## src/rtl/key_tracker_if.sv

```systemverilog
// key_tracker_if: scan-code input stream and lane-state outputs of key_tracker.
// The keyboard side drives the master modport; key_tracker uses the slave modport.
interface key_tracker_if;
    logic       code_valid;
    logic [7:0] code;
    logic       frame_start;
    logic [7:0] key_now;
    logic [7:0] keyTrack;
    logic [7:0] hit;
    logic       unknown_code;

    modport master (
        output code_valid, code, frame_start,
        input  key_now, keyTrack, hit, unknown_code
    );

    modport slave (
        input  code_valid, code, frame_start,
        output key_now, keyTrack, hit, unknown_code
    );
endinterface

```

## src/rtl/key_tracker.sv

```systemverilog
// key_tracker: PS/2 set-2 scan-code decoder producing 8 lane states,
// a frame-synchronised copy for the renderer, and per-lane press pulses.
// Optional stuck-key auto-release is enabled by defining KEY_TRACKER_TIMEOUT_EN.
//
// state   | meaning
// --------+---------------------------------------------------
// IDLE    | waiting for a make code or a prefix
// BRK     | F0 seen; next byte is a break code
// EXT     | E0 seen; next byte belongs to an extended key
// EXT_BRK | E0 F0 seen; next byte is an extended break, ignored
module key_tracker #(
    parameter int TIMEOUT_CYCLES = 50_000_000
) (
    input logic          Clk,
    input logic          Reset,
    key_tracker_if.slave bus
);
    typedef enum logic [1:0] {
        IDLE    = 2'd0,
        BRK     = 2'd1,
        EXT     = 2'd2,
        EXT_BRK = 2'd3
    } state_t;

    localparam logic [7:0] CODE_BRK = 8'hF0;
    localparam logic [7:0] CODE_EXT = 8'hE0;

    if (TIMEOUT_CYCLES < 2 || TIMEOUT_CYCLES > (1 << 26)) begin : g_param_check
        $error("key_tracker: TIMEOUT_CYCLES must be in 2..2**26");
    end

    state_t     state, state_nxt;
    logic [7:0] set_mask, clr_mask, to_mask;
    logic       unk_nxt;
    logic [7:0] key_r, track_r, hit_r;
    logic       unk_r;
    logic [7:0] code_mask;

    // One-hot lane for a mapped make/break byte, zero when unmapped.
    function automatic logic [7:0] lane_mask(input logic [7:0] c);
        case (c)
            8'h1C:   lane_mask = 8'h80;
            8'h1B:   lane_mask = 8'h40;
            8'h23:   lane_mask = 8'h20;
            8'h2B:   lane_mask = 8'h10;
            8'h3B:   lane_mask = 8'h08;
            8'h42:   lane_mask = 8'h04;
            8'h4B:   lane_mask = 8'h02;
            8'h4C:   lane_mask = 8'h01;
            default: lane_mask = 8'h00;
        endcase
    endfunction

    assign code_mask = lane_mask(bus.code);

    // Decoder state register.
    always_ff @(posedge Clk or posedge Reset) begin
        if (Reset) state <= IDLE;
        else       state <= state_nxt;
    end

    // Next state and per-byte lane set/clear decisions.
    always_comb begin
        state_nxt = state;
        set_mask  = 8'h00;
        clr_mask  = 8'h00;
        unk_nxt   = 1'b0;
        if (bus.code_valid) begin
            case (state)
                IDLE: begin
                    if (bus.code == CODE_BRK)      state_nxt = BRK;
                    else if (bus.code == CODE_EXT) state_nxt = EXT;
                    else if (code_mask != 8'h00)   set_mask  = code_mask;
                    else                           unk_nxt   = 1'b1;
                end
                BRK: begin
                    // Prefix bytes here are plain unmapped data.
                    if (code_mask != 8'h00) clr_mask = code_mask;
                    else                    unk_nxt  = 1'b1;
                    state_nxt = IDLE;
                end
                EXT: begin
                    if (bus.code == CODE_BRK) state_nxt = EXT_BRK;
                    else                      state_nxt = IDLE;
                end
                EXT_BRK: state_nxt = IDLE;
                default: state_nxt = IDLE;
            endcase
        end
    end

`ifdef KEY_TRACKER_TIMEOUT_EN
    localparam logic [25:0] TO_LAST = 26'(TIMEOUT_CYCLES - 1);

    for (genvar i = 0; i < 8; i++) begin : g_timeout
        logic [25:0] cnt_q;

        // Per-lane hold timer; restarts on every make, idles while the lane is clear.
        always_ff @(posedge Clk or posedge Reset) begin
            if (Reset)
                cnt_q <= 26'd0;
            else if (set_mask[i] || !key_r[i] || cnt_q == TO_LAST)
                cnt_q <= 26'd0;
            else
                cnt_q <= cnt_q + 26'd1;
        end

        // A make on the expiry cycle keeps the lane set.
        assign to_mask[i] = key_r[i] && (cnt_q == TO_LAST) && !set_mask[i];
    end
`else
    assign to_mask = 8'h00;
`endif

    // Live lane state, press pulses, unknown-code pulse and frame-latched copy.
    always_ff @(posedge Clk or posedge Reset) begin
        if (Reset) begin
            key_r   <= 8'h00;
            track_r <= 8'h00;
            hit_r   <= 8'h00;
            unk_r   <= 1'b0;
        end else begin
            key_r <= (key_r | set_mask) & ~clr_mask & ~to_mask;
            hit_r <= set_mask & ~key_r;
            unk_r <= unk_nxt;
            if (bus.frame_start) track_r <= key_r;
        end
    end

    assign bus.key_now      = key_r;
    assign bus.keyTrack     = track_r;
    assign bus.hit          = hit_r;
    assign bus.unknown_code = unk_r;
endmodule

```

## src/flat_wrapper.sv

```systemverilog
// flat-port wrapper written by rule: the top's interface ports become plain ports
module key_tracker_flat 
#(
    parameter int TIMEOUT_CYCLES = 50_000_000
)
  (Clk, Reset, bus_code_valid, bus_code, bus_frame_start, bus_key_now, bus_keyTrack, bus_hit, bus_unknown_code);
  key_tracker_if bus_i ();
  input logic Clk;
  input logic Reset;
  input wire logic [$bits(bus_i.code_valid)-1:0] bus_code_valid;
  input wire logic [$bits(bus_i.code)-1:0] bus_code;
  input wire logic [$bits(bus_i.frame_start)-1:0] bus_frame_start;
  output wire logic [$bits(bus_i.key_now)-1:0] bus_key_now;
  output wire logic [$bits(bus_i.keyTrack)-1:0] bus_keyTrack;
  output wire logic [$bits(bus_i.hit)-1:0] bus_hit;
  output wire logic [$bits(bus_i.unknown_code)-1:0] bus_unknown_code;
  assign bus_i.code_valid = bus_code_valid;
  assign bus_i.code = bus_code;
  assign bus_i.frame_start = bus_frame_start;
  assign bus_key_now = bus_i.key_now;
  assign bus_keyTrack = bus_i.keyTrack;
  assign bus_hit = bus_i.hit;
  assign bus_unknown_code = bus_i.unknown_code;
  key_tracker #(.TIMEOUT_CYCLES(TIMEOUT_CYCLES)) u_core (.Clk(Clk), .Reset(Reset), .bus(bus_i));
endmodule
```

## config.mk

```make
export PLATFORM = asap7
export DESIGN_NAME = key_tracker_flat
export DESIGN_NICKNAME = d
export VERILOG_FILES = /design/src/rtl/key_tracker_if.sv /design/src/rtl/key_tracker.sv /design/src/flat_wrapper.sv
export SDC_FILE = /design/constraint.sdc
export NUM_CORES = 1
export LEC_CHECK = 0
export BUFFER_PORTS_ARGS = -buffer_cell BUFx3_ASAP7_75t_R
export CAP_MARGIN = 40
export CORE_ASPECT_RATIO = 1.75
export CORE_MARGIN = 2
export CORE_UTILIZATION = 41
export CORNER = BC
export CTS_CLUSTER_SIZE = 20
export DETAILED_ROUTE_END_ITERATION = 8
export SYNTH_ARGS = -nofsm -noshare
export SYNTH_HDL_FRONTEND = slang
export SYNTH_SLANG_ARGS = --single-unit
```

## constraint.sdc

```tcl
# times in ps, capacitances in fF
create_clock -name Clk -period 370 [get_ports Clk]
set_clock_uncertainty 20 [all_clocks]
set_input_delay 0 -clock Clk [delete_from_list [all_inputs] [get_ports Clk]]
set_output_delay 0 -clock Clk [all_outputs]
set_load 1 [all_outputs]
```

======== Word level (Yosys, flattened, before mapping) ========
Cells that the tools add are included.
operators by class
  bitwise logic cells ..................... 5
  multiplexer cells ....................... 17
  equality and inequality tests ........... 14
  reduce and logical (&&, ||, !) cells .... 4
operators with widths
  cell                count
  $pmux 8 s8          1
  $mux 8              7
  $eq 8x6->1 const B  3
  $eq 8x7->1 const B  3
  $and 8x8->8         2
  $eq 8x5->1 const B  2
  $eq 8x8->1 const B  2
  $not 8->8           2
  $or 8x8->8          1
  $reduce_bool 8->1   1
  $mux 2              3
  $pmux 2 s3          1
  $eq 2x2->1 const B  2
  $mux 1              4
  $ne 3x1->1 const B  1
  $eq 2x1->1 const B  1
  $logic_not 2->1     1
  $pmux 1 s2          1
  $reduce_and 2->1    1
  $reduce_or 2->1     1
storage, ports and cells
  input port bits ......................... 12
  bits in registers ....................... 27

======== Depth between registers and ports, before layout ========
  depth after elaboration ................. 10
  gate-level depth with buffers ........... 5

======== Worst setup path before layout ========
OpenSTA, ideal clock, no wires.
  path type ............................... register to register
  from .................................... register u_core.state[1]
  to ...................................... register u_core.hit_r[7] (netlist: u_core.bus.hit[7])
  required time ........................... 335.0 ps
  slack ................................... 205.0 ps
  stages on the path, launching flop included .. 6
  arrival ................................. 130.0 ps
  setup time .............................. 15.0 ps
  path through ............................ DFFASRHQNx1 AND2x2 BUFx3 NAND2x1 NOR2x1 AND4x1
on the way
  word-level cells in the longest chain between the ends .. 4
ends and longest elaborated chain
  item                    RTL line            source
  from (decl)             key_tracker.sv:32   state_t state, state_nxt;
  from (signal assigned)  key_tracker.sv:59   else state <= state_nxt;
  $logic_not 2->1         key_tracker.sv:69   case (state)
  $mux 8                  key_tracker.sv:69
  $mux 8                  key_tracker.sv:68   if (bus.code_valid) begin
  $and 8x8->8             key_tracker.sv:124  hit_r <= set_mask & ~key_r;
  to (signal assigned)    key_tracker.sv:124
  to (decl)               key_tracker.sv:35   logic [7:0] key_r, track_r, hit_r;
No other way between the ends.
A chain may end at the register's enable or synchronous reset.

======== Worst setup path after layout ========
  from .................................... register u_core.state[0]
  to ...................................... register u_core.hit_r[0] (netlist: u_core.bus.hit[0])
The elaborated chain is that of the path after synthesis.

==> metrics.yaml <==
worst_setup_path:
  r2r_cells: 3
  slowest_delay_ps: 74
  cp_max_fo: 12
  reg2reg_to: "u_core.bus.hit[0]"
  cp-end-kind: "register"
  crit_cells: 3
  start_kind: "register"
  slowest_stage: "DFFASRHQNx1"
  critPathTopFamily: "flip-flops"
  worstPathRequired_ps: 375
  path_cells: "AND3x1 -> AND4x2 -> BUFx2"
  r2r-start: "u_core.state[0]"
  crit_buf_inv: 1
  path_class: "register to register"
  regToRegSetupSlack_ps: 182
  cp_data_arrival_time_ps: 193
finish:
  fin_nets: 263
  postLayoutCellArea_um2: 29.29
  final_cells: 316
  utilization: 0.6408
  drive_gt1_frac: 0.4560
  area_delta_synth_final_pct: 51.06
  diodes: 0
  fillers: 271
power_and_ir_drop:
  p_leak_nw: 15.84
  power_density_mw_per_mm2: 6292
  ir_drop_uv: 2526
cts:
  cts_tree: "built"
  clk_path_buf_depth: 2
  clk_latency_ps: 36
  clkTransAtPathRegs_ps: 30
  cts-root-buf: "BUFx2"
  cts_made_buffers: 3
  htreeDepth: 1
  clock_sinks: 27
  cts_resized: 0
worst_hold_path:
  worstHoldStart: "bus_code[5]"
  whs_path_depth: 6
  min_path_type: "input port to register"
  worstHoldEndpoint: "u_core.bus.hit[7]"
die:
  num_rows: 33
  fp.dieW_um: 9.198
  io_pins: 37
  die_h_um: 13.10
  core-area_um2: 45.71
  dieArea_um2: 120.5
  start_util: 0.4242
yosys:
  ys_seq_area_frac: 0.5278
  synthTopCellsByArea: "DFFASRHQNx1 (53%), INVx1 (7.4%), AND3x1 (5.9%)"
  syn_inst: 139
  ys_ff_latch: 27
  postSynthAreaPerCell_um2: 0.1395
  post_synth_num_cell_types: 23
  yosys_warnings: 1
  syn_area_um2: 19.39
  yosysTopAreaCell: "DFFASRHQNx1"
  synth_top_area_share: 0.5278
placed_design:
  placedCellCount: 263
  place.gp.congestion: 0.5115
  dpl-instance-area_um2: 25.30
  port_buffers: 36
  dp_hpwl_um: 319
  dp_slack_ps: 190.7
sta:
  maxSlewViolCount: 0
  relSlewSlack: 0.7702
  setup_viol: 0
  min_period_ps: 187.9
  fmax_mhz: 5321
  min_period_over_period: 0.5079
  hold_violations: 0
  fin_ws_ps: 182.1
  rsz0062_at_grt: "false"
  setup_tns_ps: 0
  tightest_slew_ps: 73.53
status:
  outcome: "finished clean"
routing:
  wl_m3_um: 233
  routed.top_layer: "M5"
  routed_wl_um: 414
  dr.first_iter.drc_count: 22
  final_antenna_net_count: 0
  m4_length_um: 32
  wl_per_cell_um: 1.310
  viasPerCell: 4.845
  drcViolationCount: 0
  vias: 1531
  m2Wirelength_um: 130
  drt_pass1_iterations: 2
grt:
  grt_pass1_vias: 1524
  grt_pass1_wl_um: 684
  grt.total_usage: 0.04278
  grt-ovfl-total: 0
  grt_max_degree: 28
run:
  max-cap-violations: 0
==> power breakdown <==
group | switching [W] | leakage [nW] | internal [W]
Combinational | 0.0000231 | 12.6 | 0.0000265
Sequential | 0.00000454 | 3.05 | 0.0000855
Clock | 0.0000301 | 0.174 | 0.0000146
Total | 0.0000577 | 15.8 | 0.000127
==> layout by cell type (no fill, tap or decap), types with 2 or more instances in the layout <==
master,instances
AND4x1,3
INVx1,33
NOR2x1,8
AO21x1,8
AOI21x1,2
NAND2x1,11
AND2x2,3
BUFx3,36
DFFASRHQNx1,27
TIEHIx1,27
AND4x2,8
AND3x1,13
OA21x2,9
BUFx2,52
==> worst register-to-register path, stage by stage (launching register included) <==
cell         delay, ps
DFFASRHQNx1         74
AND3x1              39
AND4x2              31
BUFx2               13
==> area by class of cell <==
class / count / area [um^2] / share of cell area
Sequential cell: 27 / 10.24 / 0.3494
Multi-Input combinational cell: 73 / 7.290 / 0.2489
Timing Repair Buffer: 85 / 6.853 / 0.2339
Tap cell: 66 / 1.925 / 0.06570
Inverter: 34 / 1.516 / 0.05177
Tie cell: 27 / 1.181 / 0.04032
Clock buffer: 4 / 0.2916 / 0.009955
==> flip-flops by register name, indices dropped and copies added, names as in the netlist <==
signal	flops
u_core.state	2
u_core.bus.key_now	8
u_core.bus.keyTrack	8
u_core.bus.unknown_code	1
u_core.bus.hit	8
==> cells by family (layout without fill, tap and decap cells) <==
family          after synthesis  count (layout)  share of synthesized area
other cells                   1              27                   0.002256
flops                        27              27                     0.5278
compound gates               22              22                     0.1143
buf+inv                      38             123                    0.09398
simple gates                 51              51                     0.2617
==> what timing repair did <==
action	CTS	global route
setup buffers	0	0
hold buffers	44	4
hold endpoints to repair	54	11
==> routing by layer <==
metal | vias to the layer above | track usage
M1 | 637 | -
M2 | 812 | 0.07271
M3 | 63 | 0.1016
M4 | 19 | 0.01678
M5 | 0 | 0.01464
M6 | 0 | 0
M7 | - | 0
==> how the worst max path moves through the flow <==
stage                          from                end  slack [ps]
floorplan           u_core.state[1]  u_core.bus.hit[7]         205
global placement    u_core.state[0]  u_core.bus.hit[1]         193
detailed placement  u_core.state[0]  u_core.bus.hit[1]         191
CTS                 u_core.state[0]  u_core.bus.hit[0]         183
global route        u_core.state[0]  u_core.bus.hit[0]         179
finish              u_core.state[0]  u_core.bus.hit[0]         182
==> synthesized netlist by cell type <==
library cell	number
NAND2x1	11
AND3x1	13
AOI21x1	2
NOR3x2	1
AND4x1	3
BUFx3	1
DFFASRHQNx1	27
AND2x2	3
AND4x2	8
NOR2x1	8
AO21x2	1
OR4x2	1
AND5x1	1
TIEHIx1	1
AO21x1	8
OA21x2	9
BUFx2	3
INVx1	33
OAI21x1	1
NAND3x1	1
INVx3	1
OR3x1	1
OA22x2	1
==> through the flow <==
step	hold slack (ps)	power, W
final	5.080	0.0001843
after global placement	-10.39	0.0001327
after floorplan	-24.70	0.0001168
after detailed placement	-9.745	0.0001332
after CTS	0.1614	0.0001839
after global routing	4.538	0.0001923
Note: power is estimated with default switching activity, not from simulation.
